[config.mk]
export PLATFORM = ihp-sg13g2
export DESIGN_NAME = matmul_result_drain
export DESIGN_NICKNAME = d
export VERILOG_FILES = /design/src/rtl/matmul_pkg.sv /design/src/rtl/matmul_result_drain_requant_lane.sv /design/src/rtl/matmul_result_drain.sv
export SDC_FILE = /design/constraint.sdc
export NUM_CORES = 1
export LEC_CHECK = 0
export BUFFER_PORTS_ARGS = -buffer_cell sg13g2_buf_2
export CORE_UTILIZATION = 65
export CTS_BUF_LIST = sg13g2_buf_4 sg13g2_buf_8
export CTS_CLUSTER_SIZE = 5
export DETAILED_ROUTE_END_ITERATION = 7
export PLACE_DENSITY = 0.87
export REMOVE_ABC_BUFFERS = 1
export SYNTH_ARGS = -nofsm -noshare
export SYNTH_HDL_FRONTEND = slang
export SYNTH_SLANG_ARGS = --single-unit
export TNS_END_PERCENT = 10
[constraint.sdc]
create_clock -name clk_i -period 4.6 [get_ports clk_i]
set_input_delay 0.23 -clock clk_i [delete_from_list [all_inputs] [get_ports clk_i]]
set_output_delay 0.23 -clock clk_i [all_outputs]
set_load 0.02 [all_outputs]
[src/rtl/matmul_pkg.sv]
// ---------------------------------------------------------------------------
// matmul_pkg
// Shared constants and types for the matrix-multiplier result path.
//   LANES / IN_WIDTH / OUT_WIDTH / SHIFT_W : result vector geometry
//   OUT_MAX / OUT_MIN                      : signed output byte range
//   state_t                                : drain FSM state encoding
// ---------------------------------------------------------------------------
package matmul_pkg;

  localparam int LANES     = 8;
  localparam int IN_WIDTH  = 32;
  localparam int OUT_WIDTH = 8;
  localparam int SHIFT_W   = 5;
  localparam int IDX_W     = 3;

  localparam int OUT_MAX = 127;
  localparam int OUT_MIN = -128;

  typedef enum logic {
    IDLE   = 1'b0,
    STREAM = 1'b1
  } state_t;

endpackage

[src/rtl/matmul_result_drain_requant_lane.sv]
// ---------------------------------------------------------------------------
// requant_lane
// Purely combinational requantizer for one 32-bit signed accumulator lane.
// Applies round-half-up, an arithmetic right shift, optional ReLU and
// saturation to a signed byte.
//   lane   : signed accumulator value
//   shift  : right-shift amount
//   result : requantized two's-complement byte
//   sat    : high when the value had to be clamped to the byte range
// ---------------------------------------------------------------------------
module requant_lane
  import matmul_pkg::*;
#(
  parameter bit RELU_EN = 1'b1
) (
  input  logic [IN_WIDTH-1:0]  lane,
  input  logic [SHIFT_W-1:0]   shift,
  output logic [OUT_WIDTH-1:0] result,
  output logic                 sat
);

  // One guard bit so adding the rounding constant can never overflow.
  localparam int EXT_W = IN_WIDTH + 1;

  localparam logic signed [EXT_W-1:0] HI_LIM = EXT_W'(OUT_MAX);
  localparam logic signed [EXT_W-1:0] LO_LIM = EXT_W'(OUT_MIN);

  logic signed [EXT_W-1:0] ext;
  logic signed [EXT_W-1:0] rnd;
  logic signed [EXT_W-1:0] shifted;
  logic signed [EXT_W-1:0] clipped;

  // Round, shift and clamp. ReLU zeroing happens before the saturation test,
  // so a negative value removed by ReLU never counts as a saturation event.
  always_comb begin
    ext     = {lane[IN_WIDTH-1], lane};
    rnd     = '0;
    if (shift != '0) begin
      rnd = EXT_W'(1) <<< (shift - SHIFT_W'(1));
    end
    shifted = (ext + rnd) >>> shift;
    clipped = shifted;
    if (RELU_EN && shifted[EXT_W-1]) begin
      clipped = '0;
    end
    sat    = 1'b0;
    result = clipped[OUT_WIDTH-1:0];
    if (clipped > HI_LIM) begin
      result = OUT_WIDTH'(OUT_MAX);
      sat    = 1'b1;
    end else if (clipped < LO_LIM) begin
      result = OUT_WIDTH'(OUT_MIN);
      sat    = 1'b1;
    end
  end

endmodule

[src/rtl/matmul_result_drain.sv]
// ---------------------------------------------------------------------------
// matmul_result_drain
// Captures the multiplier's 8x32-bit result vector on its done pulse and
// streams the requantized bytes out one per valid/ready transfer.
//   clk_i, rstn_i : clock, asynchronous active-low reset
//   en_i          : allows new captures (does not pause an active stream)
//   done_i        : producer pulse, matmul_i/shift_i valid this cycle
//   matmul_i      : result vector, lane k at bits [32k+31:32k]
//   shift_i       : requant right-shift amount
//   ready_i       : downstream accepts a byte
//   valid_o       : data_o/idx_o/last_o valid
//   data_o        : requantized byte
//   idx_o         : lane index of data_o
//   last_o        : final lane of the vector
//   busy_o        : a vector is being streamed
//   ovf_o         : sticky, a done_i was dropped
//   sat_o         : sticky, a transferred lane saturated
// ---------------------------------------------------------------------------
module matmul_result_drain
  import matmul_pkg::*;
#(
  parameter bit RELU_EN = 1'b1
) (
  input  logic                      clk_i,
  input  logic                      rstn_i,
  input  logic                      en_i,
  input  logic                      done_i,
  input  logic [LANES*IN_WIDTH-1:0] matmul_i,
  input  logic [SHIFT_W-1:0]        shift_i,
  input  logic                      ready_i,
  output logic                      valid_o,
  output logic [OUT_WIDTH-1:0]      data_o,
  output logic [IDX_W-1:0]          idx_o,
  output logic                      last_o,
  output logic                      busy_o,
  output logic                      ovf_o,
  output logic                      sat_o
);

  localparam logic [IDX_W-1:0] LAST_IDX = IDX_W'(LANES - 1);

  state_t              state_q;
  state_t              state_d;
  logic [IN_WIDTH-1:0] cap_q [LANES];
  logic [SHIFT_W-1:0]  shift_q;
  logic [IDX_W-1:0]    idx_q;
  logic                ovf_q;
  logic                sat_q;

  logic                xfer;
  logic                is_last;
  logic                capture;
  logic                advance;
  logic                drop;
  logic                lane_sat;
  logic [OUT_WIDTH-1:0] lane_byte;

  assign valid_o = (state_q == STREAM);
  assign busy_o  = (state_q == STREAM);
  assign is_last = (idx_q == LAST_IDX);
  assign xfer    = valid_o && ready_i;
  assign idx_o   = idx_q;
  assign last_o  = valid_o && is_last;
  assign data_o  = lane_byte;
  assign ovf_o   = ovf_q;
  assign sat_o   = sat_q;

  requant_lane #(
    .RELU_EN (RELU_EN)
  ) u_requant (
    .lane   (cap_q[idx_q]),
    .shift  (shift_q),
    .result (lane_byte),
    .sat    (lane_sat)
  );

  // Next-state logic. A done pulse landing on the final transfer is taken
  // straight away so consecutive vectors stream with no idle bubble; any
  // other done pulse during a stream is discarded and flagged.
  always_comb begin
    state_d = state_q;
    capture = 1'b0;
    advance = 1'b0;
    drop    = 1'b0;
    case (state_q)
      IDLE: begin
        if (en_i && done_i) begin
          capture = 1'b1;
          state_d = STREAM;
        end
      end
      STREAM: begin
        if (xfer) begin
          if (is_last) begin
            state_d = IDLE;
          end else begin
            advance = 1'b1;
          end
        end
        if (en_i && done_i) begin
          if (xfer && is_last) begin
            capture = 1'b1;
            state_d = STREAM;
          end else begin
            drop = 1'b1;
          end
        end
      end
      default: state_d = IDLE;
    endcase
  end

  // State register.
  always_ff @(posedge clk_i or negedge rstn_i) begin
    if (!rstn_i) begin
      state_q <= IDLE;
    end else begin
      state_q <= state_d;
    end
  end

  // Capture register, shift amount and lane index. The index is parked at
  // zero after the final transfer so it is ready for the next vector.
  always_ff @(posedge clk_i or negedge rstn_i) begin
    if (!rstn_i) begin
      for (int k = 0; k < LANES; k++) begin
        cap_q[k] <= '0;
      end
      shift_q <= '0;
      idx_q   <= '0;
    end else if (capture) begin
      for (int k = 0; k < LANES; k++) begin
        cap_q[k] <= matmul_i[k*IN_WIDTH +: IN_WIDTH];
      end
      shift_q <= shift_i;
      idx_q   <= '0;
    end else if (advance) begin
      idx_q <= idx_q + IDX_W'(1);
    end else if (xfer && is_last) begin
      idx_q <= '0;
    end
  end

  // Sticky status flags; saturation is recorded when the clamped lane is
  // actually handed downstream.
  always_ff @(posedge clk_i or negedge rstn_i) begin
    if (!rstn_i) begin
      ovf_q <= 1'b0;
      sat_q <= 1'b0;
    end else begin
      if (drop) begin
        ovf_q <= 1'b1;
      end
      if (xfer && lane_sat) begin
        sat_q <= 1'b1;
      end
    end
  end

endmodule

== Word-level counts from Yosys, hierarchy flattened ==
Index checks and enable logic that the tools add are counted.
Cells by class
  add/sub/neg operators: 3
  order comparisons: 3
  eq/ne operators: 1
  shift-type cells: 2
  multiplexer cells: 26
  bitwise gates (word level): 2
  reductions and logical operators: 7
Operators by type and width (count)
  $bmux W32 S3: 1
  $mux W32: 3
  $add A32 B33 Y33: 1
  $lt A33 B8 Y1 const B: 1
  $mux W33: 1
  $sshl A2 B5 Y33 const A: 1
  $sshr A33 B5 Y33: 1
  $gt A32 B7 Y1 const B: 1
  $mux W8: 2
  $mux W1: 14
  $mux W3: 3
  $logic_and A1 B1 Y1: 5
  $reduce_bool A5 Y1: 1
  $sub A5 B1 Y5 const B: 1
  $ge A4 B4 Y1 const B: 1
  $not A3 Y4: 1
  $pmux W1 S2: 2
  $add A3 B1 Y3 const B: 1
  $eq A3 B3 Y1 const B: 1
  $reduce_bool A3 Y1: 1
  $not A1 Y1: 1
Storage, ports and cells
  bits in registers: 267
  input port bits: 266
  output and inout port bits: 16
  logic and storage cells: 57

== Logic depth before layout (Yosys ltp) ==
Gate-level depths: netlist of the first run.
  depth after elaboration: 11
  gate-level depth with buffers: 27
  gate-level depth less buffers: 16

== Modules after synthesis ==
Synthesis of the first run repeated with hierarchy kept, for this count alone.
Unflattened totals
  cell total of the unflattened synthesis: 1707
  area, all modules: 32803.4 um^2
By module, submodules not included
  matmul_result_drain: instances 1, cells an instance 700, area each 22449.6 um^2, seq. area each 13080.0 um^2
  requant_lane: instances 1, cells an instance 1007, area each 10353.8 um^2, seq. area each 0.0 um^2

== Least setup slack after synthesis of the first run ==
No wires, ideal clock.
  path type: register -> output
  start point: reg idx_q[1], in the netlist idx_o[1]
  end point: out data_o[0]
  data arrival time: 3.105 ns
  data required time: 4.370 ns
  path slack: 1.265 ns
  stages on the path, launching flop included: 25
  buffers on the path: 8
  cell sequence: dfrbpq_1 -> buf_8 -> buf_16 -> mux2_1 -> mux4_1 -> buf_2 -> xnor2_1 -> or3_1 -> or4_1 -> buf_1 -> a21oi_1 -> o21ai_1 -> buf_4 -> a221oi_1 -> buf_2 -> xor2_1 -> a221oi_1 -> buf_4 -> inv_2 -> mux4_1 -> nand4_1 -> or4_1 -> nor4_2 -> buf_8 -> a221oi_1
On the way
  cells in the longest elaborated chain, start to end: 10
  elaborated cells on any way between the ends: 11
  those cells by class: add/sub: 1; order compare: 2; shift: 1; mux: 6; bitwise: 1
RTL lines
  start, declared: line matmul_result_drain.sv:46  | logic [IDX_W-1:0] idx_q;
  start signal, assigned: line matmul_result_drain.sv:138  | idx_q <= idx_q + IDX_W'(1);
  $not A3 Y4 (not written as such) *: line matmul_result_drain.sv:71  | .lane (cap_q[idx_q]),
  $bmux W32 S3 *: line matmul_result_drain.sv:71
  $mux W32 (not written as such) * (2 in a row): line matmul_result_drain.sv:71
  $add A32 B33 Y33 *: line matmul_result_drain_requant_lane.sv:41  | shifted = (ext + rnd) >>> shift;
  $sshr A33 B5 Y33 *: line matmul_result_drain_requant_lane.sv:41
  $mux W32 *: line matmul_result_drain_requant_lane.sv:43  | if (RELU_EN && shifted[EXT_W-1]) begin
  $lt A33 B8 Y1: line matmul_result_drain_requant_lane.sv:51  | end else if (clipped < LO_LIM) begin
  $mux W8: line matmul_result_drain_requant_lane.sv:51
  $mux W8 *: line matmul_result_drain_requant_lane.sv:48  | if (clipped > HI_LIM) begin
  end, declared: line matmul_result_drain.sv:32  | output logic [OUT_WIDTH-1:0] data_o,
Mark *: on every way between the ends. The rest lies on a longest branch, timed or not. The select of a mux whose other input is x is not followed.

== Worst setup path in the final report of the first run ==
  start point: reg shift_q[0]
  end point: out data_o[2]
On the way
  cells in the longest elaborated chain, start to end: 9
  elaborated cells on any way between the ends: 11
  those cells by class: add/sub: 2; order compare: 2; shift: 2; mux: 4; reduce/logical: 1
RTL lines
  start, declared: line matmul_result_drain.sv:45  | logic [SHIFT_W-1:0] shift_q;
  start signal, assigned: line matmul_result_drain.sv:135  | shift_q <= shift_i;
  $sub A5 B1 Y5: line matmul_result_drain_requant_lane.sv:39  | rnd = EXT_W'(1) <<< (shift - SHIFT_W'(1));
  $sshl A2 B5 Y33: line matmul_result_drain_requant_lane.sv:39
  $mux W33: line matmul_result_drain_requant_lane.sv:38  | if (shift != '0) begin
  $add A32 B33 Y33: line matmul_result_drain_requant_lane.sv:41
  $sshr A33 B5 Y33 *: line matmul_result_drain_requant_lane.sv:41
  $mux W32 *: line matmul_result_drain_requant_lane.sv:43
  $lt A33 B8 Y1: line matmul_result_drain_requant_lane.sv:51
  $mux W8: line matmul_result_drain_requant_lane.sv:51
  $mux W8 *: line matmul_result_drain_requant_lane.sv:48
Mark *: on every way between the ends. The rest lies on a longest branch, timed or not.

==> results of run 1 <==
==> cell usage after synthesis (16+ instances only) <==
| cell | number |
|---|---|
| o21ai_1 | 121 |
| mux4_1 | 54 |
| buf_1 | 113 |
| buf_4 | 33 |
| a21o_1 | 28 |
| xnor2_1 | 37 |
| nand3_1 | 41 |
| a22oi_1 | 24 |
| a21oi_1 | 95 |
| mux2_1 | 375 |
| nand2b_1 | 27 |
| and2_1 | 32 |
| buf_8 | 17 |
| nor4_1 | 16 |
| inv_1 | 27 |
| nand4_1 | 20 |
| nor2_1 | 124 |
| nor3_1 | 51 |
| buf_2 | 39 |
| a221oi_1 | 45 |
| or2_1 | 19 |
| nand2_1 | 102 |
| dfrbpq_1 | 267 |
==> cells by family (layout without fill, tap and decap cells) <==
group,count (synthesis),in the layout,share of synthesized area (%)
compound gates,316,316,10.0
mux,429,429,27.1
simple gates,495,495,13.5
flops,267,267,40.0
buf+inv,237,635,7.38
other cells,1,1,0.0222
xor+xnor,47,47,2.08
==> through the flow <==
step,instance area (µm²),setup TNS (ps)
2_1_floorplan,30500,-1689390
3_3_place_gp,34700,0
3_5_place_dp,34700,0
4_1_cts,36300,0
5_1_grt,36700,-276
6_report,36700,0
==> cell type report <==
class / instances / share of cell area (%)
multi-input combinational: 1287 / 47.1
sequential: 267 / 35.7
timing repair buffer: 538 / 12.4
clock buffer: 66 / 4.25
inverter: 31 / 0.490
tie: 1 / 0.0198
==> sequential cells by signal, summed over array words and instances, names as in the netlist <==
register	cells
shift_q	5
busy_o	1
cap_q	256
sat_o	1
idx_o	3
ovf_o	1
==> routing by layer <==
| metal | share of wire (%) | vias up | global-route usage, % | routed length [µm] |
|---|---|---|---|---|
| Metal1 | - | 7519 | - | - |
| Metal2 | 49 | 7545 | 37.1 | 38700 |
| Metal3 | 42 | 953 | 22.2 | 33400 |
| Metal4 | 8.3 | 29 | 1.21 | 6520 |
| Metal5 | 0.26 | - | 0 | 205 |
==> timing repair <==
action,CTS,global route
hold endpoints to repair,0,0
pin swaps,2,12
gates resized for setup,1,28
cloned,0,0
hold buffers,0,0
setup buffers,4,29
setup endpoints to repair,7,7
==> final timing paths <==
check / slack (ps) / start / endpoint
setup / recovery: 150 / shift_q[0] / data_o[2]
hold / removal: 100 / shift_i[4] / shift_q[4]
setup reg to reg: 650 / shift_q[0] / sat_o
hold reg to reg: 310 / ovf_o / ovf_o
max in group asynchronous: 3010 / rstn_i / cap_q[220]
min in group asynchronous: 130 / rstn_i / cap_q[198]
==> critical path, stage by stage (launching register included) <==
cell and delay, ps:
dfrbpq_1 240, buf_1 170, buf_2 160, or2_1 200, nor3_1 470, a21oi_1 210, nor2_1 150, a21o_1 210
buf_2 140, nor2_1 80, a21o_1 150, a21oi_1 130, and2_1 180, mux4_1 250, mux4_1 220, nand4_1 110
or4_1 250, nor4_2 200, buf_2 160, a221oi_1 90, buf_2 140
==> results.sh, run 1 <==
export IMPL_status="finished, final reports clean"
export IMPL_route_detailed_drc=0
export IMPL_fin_util_pct=74.8
export IMPL_synth_distinct_cells=40
export IMPL_overflow=0
export IMPL_area_delta_synth_final_pct=12.0
export IMPL_dieHeight_um=259
export IMPL_cp_max_fo=8
export IMPL_top_level_ports=282
export IMPL_setup_viol=0
export IMPL_ff2ff_path_depth=20
export IMPL_seq_area_um2=13100
export IMPL_hold_class="input port to flop"
export IMPL_final_common_cell="mux2_1"
export IMPL_maxCapViolCount=0
export IMPL_seq_area_frac_synth_pct=40.0
export IMPL_root_buffer="buf_8"
export IMPL_numPortBuffers=280
export IMPL_dr_pass1_iters=4
export IMPL_antenna_found_initial=0
export IMPL_crit_required_ps=4370
export IMPL_hold_violations=0
export IMPL_die_x_um=259
export IMPL_layout_common_cells="375 x mux2_1, 308 x buf_2, 264 x dfrbpq_1"
export IMPL_synth_top_cell_area_share_pct=40.0
export IMPL_fin_cells=2190
export IMPL_clock_sinks=267
export IMPL_synthFlopType="dfrbpq_1"
export IMPL_cts_tree="built"
export IMPL_syn_inst=1792
export IMPL_worstHoldPathCells=3
export IMPL_place_hpwl_um=61400
export IMPL_cts_max_level=3
export IMPL_worst_slack_ps=153
export IMPL_multi_input_area_um2=17300
export IMPL_clk_pin_slew_worst_paths_ps=30
export IMPL_crit_type="flop to output pin"
export IMPL_min_period_ps=4450
export IMPL_yosys_warnings=1
export IMPL_maxSlewViolCount=0
export IMPL_synthTopCellsByArea="dfrbpq_1 40%, mux2_1 21%, mux4_1 6.3%, o21ai_1 3.4%, nor2_1 2.7%"
export IMPL_synth_area_um2=32700
export IMPL_routedWlPerCell_um=36.0
export IMPL_clkLatencyLatePin_ps=310
export IMPL_viasPerCell=7.33
export IMPL_diodes=0
export IMPL_nFillCells=1962
export IMPL_globalplace_congestion=0.605
export IMPL_fanout_violations=0
export IMPL_synth_seq_cells=267
export IMPL_yosys_area_top_type="dfrbpq_1"
export IMPL_cp_arrival_ps=4220
export IMPL_fmax_mhz=225
export IMPL_worstMarginPinSlew_ps=740
export IMPL_drt_wl_total_um=78800
export IMPL_synth_avg_cell_area_um2=18.3
export IMPL_fin_hold_ws_ps=97.1
export IMPL_drt_iter0_drc=1406
export IMPL_ant_nets=0
export IMPL_layout_nets=2455
export IMPL_core_area_um2=49000
export IMPL_dieArea_um2=67300
export IMPL_drive_gt1_share_pct=18.8
export IMPL_vias=16046
export IMPL_grt_pass1_vias=15865
export IMPL_initial_core_util_pct=66.7
export IMPL_worstSetupEndpointType="output pin"
export IMPL_grt_pass1_wl_um=117000
export IMPL_grt_max_degree=9
export IMPL_critPathLaunchType="flop"
export IMPL_place_inst=2091
export IMPL_finClkSkew_ps=26.4
export IMPL_rows=58
export IMPL_cts_path_max_buffers=3
export IMPL_taps=0
export IMPL_place_ws_ps=91.8
export IMPL_relSlewSlack_pct=70.5
export IMPL_cts_made_buffers=63
export IMPL_grt_use_total_pct=14.7
export IMPL_fin_crit_sh_pct=96.7
Power of run 1 is not shown: default switching activity piles up to over one toggle a cycle in this logic, so the estimate is an artifact.
==> run 2: changes to the inputs <==
--- a/config.mk
+++ b/config.mk
@@ -5,8 +5,9 @@
 export SDC_FILE = /design/constraint.sdc
 export NUM_CORES = 1
 export LEC_CHECK = 0
+export ABC_AREA = 1
 export BUFFER_PORTS_ARGS = -buffer_cell sg13g2_buf_2
-export CORE_UTILIZATION = 65
+export CORE_UTILIZATION = 63
 export CTS_BUF_LIST = sg13g2_buf_4 sg13g2_buf_8
 export CTS_CLUSTER_SIZE = 5
 export DETAILED_ROUTE_END_ITERATION = 7
==> run 2 against run 1 <==
Synthesized cell count down 6.6%. Utilization up 0.86 points. Critical path depth up 26. Fmax down 0.42%. Register-to-register slack better by 40 ps. Global-route usage down 0.68 points. Final cell count down 2.2%. Worst setup slack worse by 19 ps. Die area down 10%. Critical path type unchanged.
==> results.sh, run 2 <==
export IMPL_fin_cells=2141
export IMPL_die_x_um=246
export IMPL_maxSlewViolCount=0
export IMPL_clock_sinks=267
export IMPL_cts_made_buffers=63
export IMPL_cts_max_level=3
export IMPL_largest_reg_flops=256
export IMPL_drt_wl_total_um=66500
export IMPL_clk_pin_slew_worst_paths_ps=30
export IMPL_synthFlopType="dfrbpq_1"
export IMPL_place_hpwl_um=52500
export IMPL_synth_distinct_cells=37
export IMPL_clkLatencyLatePin_ps=290
export IMPL_drt_metal2_wl_um=33300
export IMPL_drt_iter0_drc=989
export IMPL_dieHeight_um=246
export IMPL_fin_crit_sh_pct=97.1
export IMPL_hold_violations=0
export IMPL_yosys_area_top_type="dfrbpq_1"
export IMPL_min_period_ps=4470
export IMPL_viasPerCell=6.48
export IMPL_worst_slack_ps=135
export IMPL_vdd_drop_max_uv=12200
export IMPL_seq_area_frac_synth_pct=46.8
export IMPL_grt_use_total_pct=14.0
export IMPL_synth_seq_cells=267
export IMPL_fmax_mhz=224
export IMPL_vias=13879
export IMPL_layout_nets=2406
export IMPL_dr_pass1_iters=5
export IMPL_yosys_warnings=1
export IMPL_ant_nets=0
export IMPL_rows=55
export IMPL_fanout_violations=0
export IMPL_numPortBuffers=280
export IMPL_layout_common_cells="297 x buf_2, 262 x dfrbpq_1, 253 x mux2_1"
export IMPL_final_common_cell="buf_2"
export IMPL_worstSetupEndpointType="output pin"
export IMPL_grt_pass1_wl_um=99800
export IMPL_critical_path_top_delay_family="simple AND/OR/NAND/NOR gates"
export IMPL_wl_metal4_um=3380
export IMPL_grt_pass1_vias=14027
export IMPL_core_area_um2=43700
export IMPL_critPathLaunchType="flop"
export IMPL_place_inst=2040
export IMPL_area_delta_synth_final_pct=18.1
export IMPL_rsz0062_at_grt="yes"
export IMPL_path_buf_inv=3
export IMPL_crit_type="flop to output pin"
export IMPL_leakage_nw=916
export IMPL_cp_max_fo=7
export IMPL_taps=0
export IMPL_synthTopCellsByArea="dfrbpq_1 47%, mux2_1 16%, nand3_1 6.6%, nand2_1 5.1%, nand2b_1 4.7%"
export IMPL_critPathMaxStageDelay_ps=220
export IMPL_place_ws_ps=202
export IMPL_cts_tree="built"
export IMPL_hold_class="input port to flop"
export IMPL_root_buffer="buf_8"
export IMPL_maxCapViolCount=0
export IMPL_syn_inst=1673
export IMPL_worstMarginPinSlew_ps=315
export IMPL_routedWlPerCell_um=31.1
export IMPL_status="finished, final reports clean"
export IMPL_antenna_found_initial=0
export IMPL_diodes=0
export IMPL_setup_viol=0
export IMPL_synthTopCellsByCount="267 x dfrbpq_1, 253 x mux2_1, 205 x nand3_1, 198 x nand2_1, 146 x nand2b_1"
export IMPL_grt_max_degree=9
export IMPL_crit_required_ps=4370
export IMPL_finClkSkew_ps=10.1
export IMPL_synth_most_common_cell="dfrbpq_1"
export IMPL_top_level_ports=282
export IMPL_path_common_cell="nand2_2"
export IMPL_fin_setup_tns_ps=0
export IMPL_overflow=0
export IMPL_initial_core_util_pct=64.0
export IMPL_synth_top_cell_area_share_pct=46.8
export IMPL_slowest_stage="dfrbpq_2"
export IMPL_cp_arrival_ps=4240
export IMPL_synth_area_um2=28000
export IMPL_top_register="cap_q"
export IMPL_synth_avg_cell_area_um2=16.7
export IMPL_relSlewSlack_pct=87.5
export IMPL_dr_wl_metal3_um=29600
export IMPL_dieArea_um2=60400
export IMPL_fin_hold_ws_ps=123
export IMPL_power_density_nw_per_um2=364
export IMPL_route_detailed_drc=0
export IMPL_cts_path_max_buffers=3
export IMPL_drive_gt1_share_pct=23.4
export IMPL_globalplace_congestion=0.570
[run 2: cell count changes in the layout (fill, tap and decap cells not counted), moves of 21 or more]
cell	previous run	this run
nand3_1	41	205
mux2_1	375	253
nand2b_1	27	145
nand2_1	100	189
nand2_2	2	75
o21ai_1	121	52
mux4_1	54	0
nor2_1	122	73
nor3_1	50	13
a221oi_1	45	15
buf_1	223	198
and2_1	32	8
inv_1	27	50
a21o_1	28	7
[run 2: what timing repair did]
item	CTS	global route
pin swaps	0	32
gates resized for setup	5	80
setup buffers	0	35
hold buffers	0	0
endpoints found under the setup margin	7	7
[run 2: stage by stage]
stage | total power, mW | util, % | instance area [µm²]
2_1_floorplan | 8.91 | - | 26900
3_3_place_gp | 9.79 | 70.8 | 30900
3_5_place_dp | 9.97 | 70.8 | 30900
4_1_cts | 11.7 | 74.4 | 32500
5_1_grt | 12.7 | 75.6 | 33100
6_report | 12.0 | 75.6 | 33100
[run 2: final timing paths]
kind | start | end | slack [ps] | cells past startpoint
setup / recovery | shift_q[2] | data_o[5] | 130 | 46
hold / removal | matmul_i[210] | cap_q[50] | 120 | 2
setup reg to reg | shift_q[2] | sat_o | 690 | 44
hold reg to reg | sat_o | sat_o | 300 | 2
max in group asynchronous | rstn_i | cap_q[227] | 3220 | 6
min in group asynchronous | rstn_i | cap_q[105] | 340 | 2
[run 2: area by class of cell]
| class | instances | area (µm²) |
|---|---|---|
| clock buffer | 66 | 1560 |
| fill | 1862 | 10700 |
| multi-input combinational | 1233 | 13600 |
| tie | 1 | 7.26 |
| sequential | 267 | 13100 |
| timing repair buffer | 512 | 4420 |
| inverter | 62 | 385 |
[run 2: per-layer routing]
layer | up-vias | global-route usage, % | part of all wire (%)
Metal1 | 6862 | - | -
Metal2 | 6408 | 34.3 | 50
Metal3 | 593 | 22.4 | 45
Metal4 | 16 | 0.352 | 5.1
Metal5 | - | 0.199 | 0.35
[run 2: cell families (layout without fill, tap and decap cells)]
kind of cell | after synthesis | count (layout) | synth area share (%)
XOR/XNOR | 30 | 30 | 1.56
other | 1 | 1 | 0.0259
AND/OR/NAND/NOR | 765 | 765 | 23.7
flip-flops | 267 | 267 | 46.8
AO/OA/AOI/OAI | 185 | 185 | 6.60
multiplexers | 253 | 253 | 16.4
buffers and inverters | 172 | 640 | 4.98
[run 2: report_power, final]
part	internal, mW	switching (mW)
Combinational	2.22	2.98
Clock	1.05	0.652
Sequential	4.67	0.446
Total	7.95	4.08
Note: power is estimated with default switching activity, not from simulation.
==> run 3: changes to the inputs <==
--- a/config.mk
+++ b/config.mk
@@ -7,11 +7,11 @@
 export LEC_CHECK = 0
 export ABC_AREA = 1
 export BUFFER_PORTS_ARGS = -buffer_cell sg13g2_buf_2
-export CORE_UTILIZATION = 63
+export CORE_UTILIZATION = 53
 export CTS_BUF_LIST = sg13g2_buf_4 sg13g2_buf_8
 export CTS_CLUSTER_SIZE = 5
 export DETAILED_ROUTE_END_ITERATION = 7
-export PLACE_DENSITY = 0.87
+export PLACE_DENSITY = 0.77
 export REMOVE_ABC_BUFFERS = 1
 export SYNTH_ARGS = -nofsm -noshare
 export SYNTH_HDL_FRONTEND = slang
==> constraint.sdc (replaced) <==
create_clock -name clk_i -period 4 [get_ports clk_i]
set_input_delay 0.2 -clock clk_i [delete_from_list [all_inputs] [get_ports clk_i]]
set_output_delay 0.2 -clock clk_i [all_outputs]
set_load 0.02 [all_outputs]
==> run 3 against run 2 <==
The run now ends with setup timing unresolved. Worst setup slack lost 620 ps. Non-clock buffer count grew 87. Sequential share of layout area shrank 0.69 points. Final cell count grew 4.1%. Clock skew grew 1.6 ps. Critical path depth grew 2. Die area grew 16%. Routed wire length shrank 0.33%. First-iteration DRC count shrank 12%. Sequential cell count is the same. Sequential power grew 14%. Register-to-register slack lost 680 ps. Critical endpoint is now data_o[2].
==> results.sh, run 3 (synthesized netlist as in run 2, its figures left out) <==
export IMPL_status="complete, but fails checks"
export IMPL_violations="setup timing"
export IMPL_layout_nets=2493
export IMPL_maxCapViolCount=0
export IMPL_fmax_mhz=223
export IMPL_nFillCells=2551
export IMPL_hold_end="cap_q[130]"
export IMPL_grt_use_total_pct=12.0
export IMPL_finClkSkew_ps=11.7
export IMPL_relSlewSlack_pct=88.6
export IMPL_worstHoldPathCells=2
export IMPL_crit_required_ps=3800
export IMPL_route_detailed_drc=0
export IMPL_maxSlewViolCount=0
export IMPL_layout_common_cells="298 x buf_2, 290 x buf_1, 264 x dfrbpq_1"
export IMPL_rsz0062_at_grt="yes"
export IMPL_diodes=0
export IMPL_globalplace_congestion=0.566
export IMPL_cts_tree="built"
export IMPL_taps=0
export IMPL_timing_rr_end="sat_o"
export IMPL_area_delta_synth_final_pct=20.2
export IMPL_critPathMaxStageDelay_ps=210
export IMPL_initial_core_util_pct=53.8
export IMPL_crit_type="flop to output pin"
export IMPL_antenna_found_initial=0
export IMPL_seq_area_um2=13100
export IMPL_die_x_um=265
export IMPL_grt_pass1_wl_um=98600
export IMPL_core_area_um2=52000
export IMPL_ff2ff_path_depth=44
export IMPL_reg2reg_slack_ps=10
export IMPL_hold_class="input port to flop"
export IMPL_vdd_drop_max_uv=9510
export IMPL_clkLatencyLatePin_ps=300
export IMPL_multi_input_area_um2=13600
export IMPL_clk_pin_slew_worst_paths_ps=30
export IMPL_stdcell_area_um2=33600
export IMPL_drive_gt1_share_pct=21.6
export IMPL_cp_arrival_ps=4290
export IMPL_fanout_violations=0
export IMPL_cts_max_level=3
export IMPL_grt_pass1_vias=14127
export IMPL_dieArea_um2=70100
export IMPL_cts_path_max_buffers=3
export IMPL_postCtsHoldBufs=0
export IMPL_power_density_nw_per_um2=413
export IMPL_cp_max_fo=3
export IMPL_viasPerCell=6.19
export IMPL_vias=13788
export IMPL_dr_pass1_iters=5
export IMPL_drt_iter0_drc=873
export IMPL_final_common_cell="buf_2"
export IMPL_ant_nets=0
export IMPL_root_buffer="buf_8"
export IMPL_largest_reg_flops=256
export IMPL_worstSetupEndpointType="output pin"
export IMPL_setup_viol=7
export IMPL_min_from="matmul_i[98]"
export IMPL_cts_made_buffers=63
export IMPL_hold_violations=0
export IMPL_slowest_stage="dfrbpq_2"
export IMPL_fin_crit_sh_pct=112
export IMPL_overflow=0
export IMPL_fin_hold_ws_ps=93.8
export IMPL_reg2reg_from="shift_q[1]"
export IMPL_postPlaceCellArea_um2=31400
export IMPL_numPortBuffers=280
export IMPL_dieHeight_um=265
export IMPL_top_register="cap_q"
export IMPL_routedWlPerCell_um=29.8
export IMPL_path_common_cell="buf_1"
export IMPL_drt_wl_total_um=66300
export IMPL_clock_sinks=267
export IMPL_rows=60
export IMPL_min_period_ps=4490
export IMPL_leakage_nw=1390
export IMPL_place_hpwl_um=52400
export IMPL_worstMarginPinSlew_ps=286
export IMPL_worst_slack_ps=-487
export IMPL_top_level_ports=282
export IMPL_grt_max_degree=9
export IMPL_critPathLaunchType="flop"
-- run 3: timing repair --
| item | CTS | global route |
|---|---|---|
| setup buffers | 32 | 35 |
| cloned | 0 | 0 |
| endpoints found under the setup margin | 7 | 8 |
| pin swaps | 14 | 16 |
| resized for setup | 27 | 17 |
-- run 3: where the power goes --
part           internal, mW  switching, mW
clock                  1.21          0.762
combinational          2.67           3.42
sequential             5.37          0.469
total                  9.25           4.65
-- run 3: area by class of cell --
type / instances / area share (%)
clock buffer: 66 / 4.63
tie: 1 / 0.0216
inverter: 62 / 1.08
timing repair buffer: 599 / 15.0
multi-input combinational: 1233 / 40.3
sequential: 267 / 38.9
-- run 3: worst max-delay path: cells and delay by family, from the launching register on --
family / cells / cell delay [ps]
simple gates: 15 / 1070
compound gates: 8 / 750
buf+inv: 25 / 1990
flops: 1 / 210
-- run 3: worst max-delay path by stage --
stage / startpoint / to / slack [ps]
floorplan: idx_o[0] / cap_q[0] / -4070
global placement: idx_o[0] / data_o[1] / 7
detailed placement: idx_o[0] / data_o[2] / -160
CTS: idx_o[0] / data_o[3] / -220
global route: idx_o[0] / data_o[2] / -760
finish: shift_q[1] / data_o[2] / -490
-- run 3: routing by layer --
metal,up-vias,wire (µm),global-route usage [%]
Metal5,-,124,0
Metal4,20,2510,0.455
Metal3,403,30400,20.0
Metal2,6348,33200,28.1
Metal1,7017,-,-
-- run 3: metrics by stage --
| step | setup WS, ps | utilization, % | total power, mW | instances | TNS [ps] |
|---|---|---|---|---|---|
| 6_report | -487 | 64.6 | 13.9 | 2228 | -2950 |
| 5_1_grt | -762 | 64.6 | 14.7 | 2228 | -5120 |
| 4_1_cts | -219 | 64.0 | 13.7 | 2194 | -1490 |
| 3_5_place_dp | -158 | 60.3 | 11.6 | 2096 | -1070 |
| 3_3_place_gp | 6.51 | 60.3 | 11.5 | 2096 | 0 |
| 2_1_floorplan | -4070 | - | 10.3 | 1563 | -1073420 |
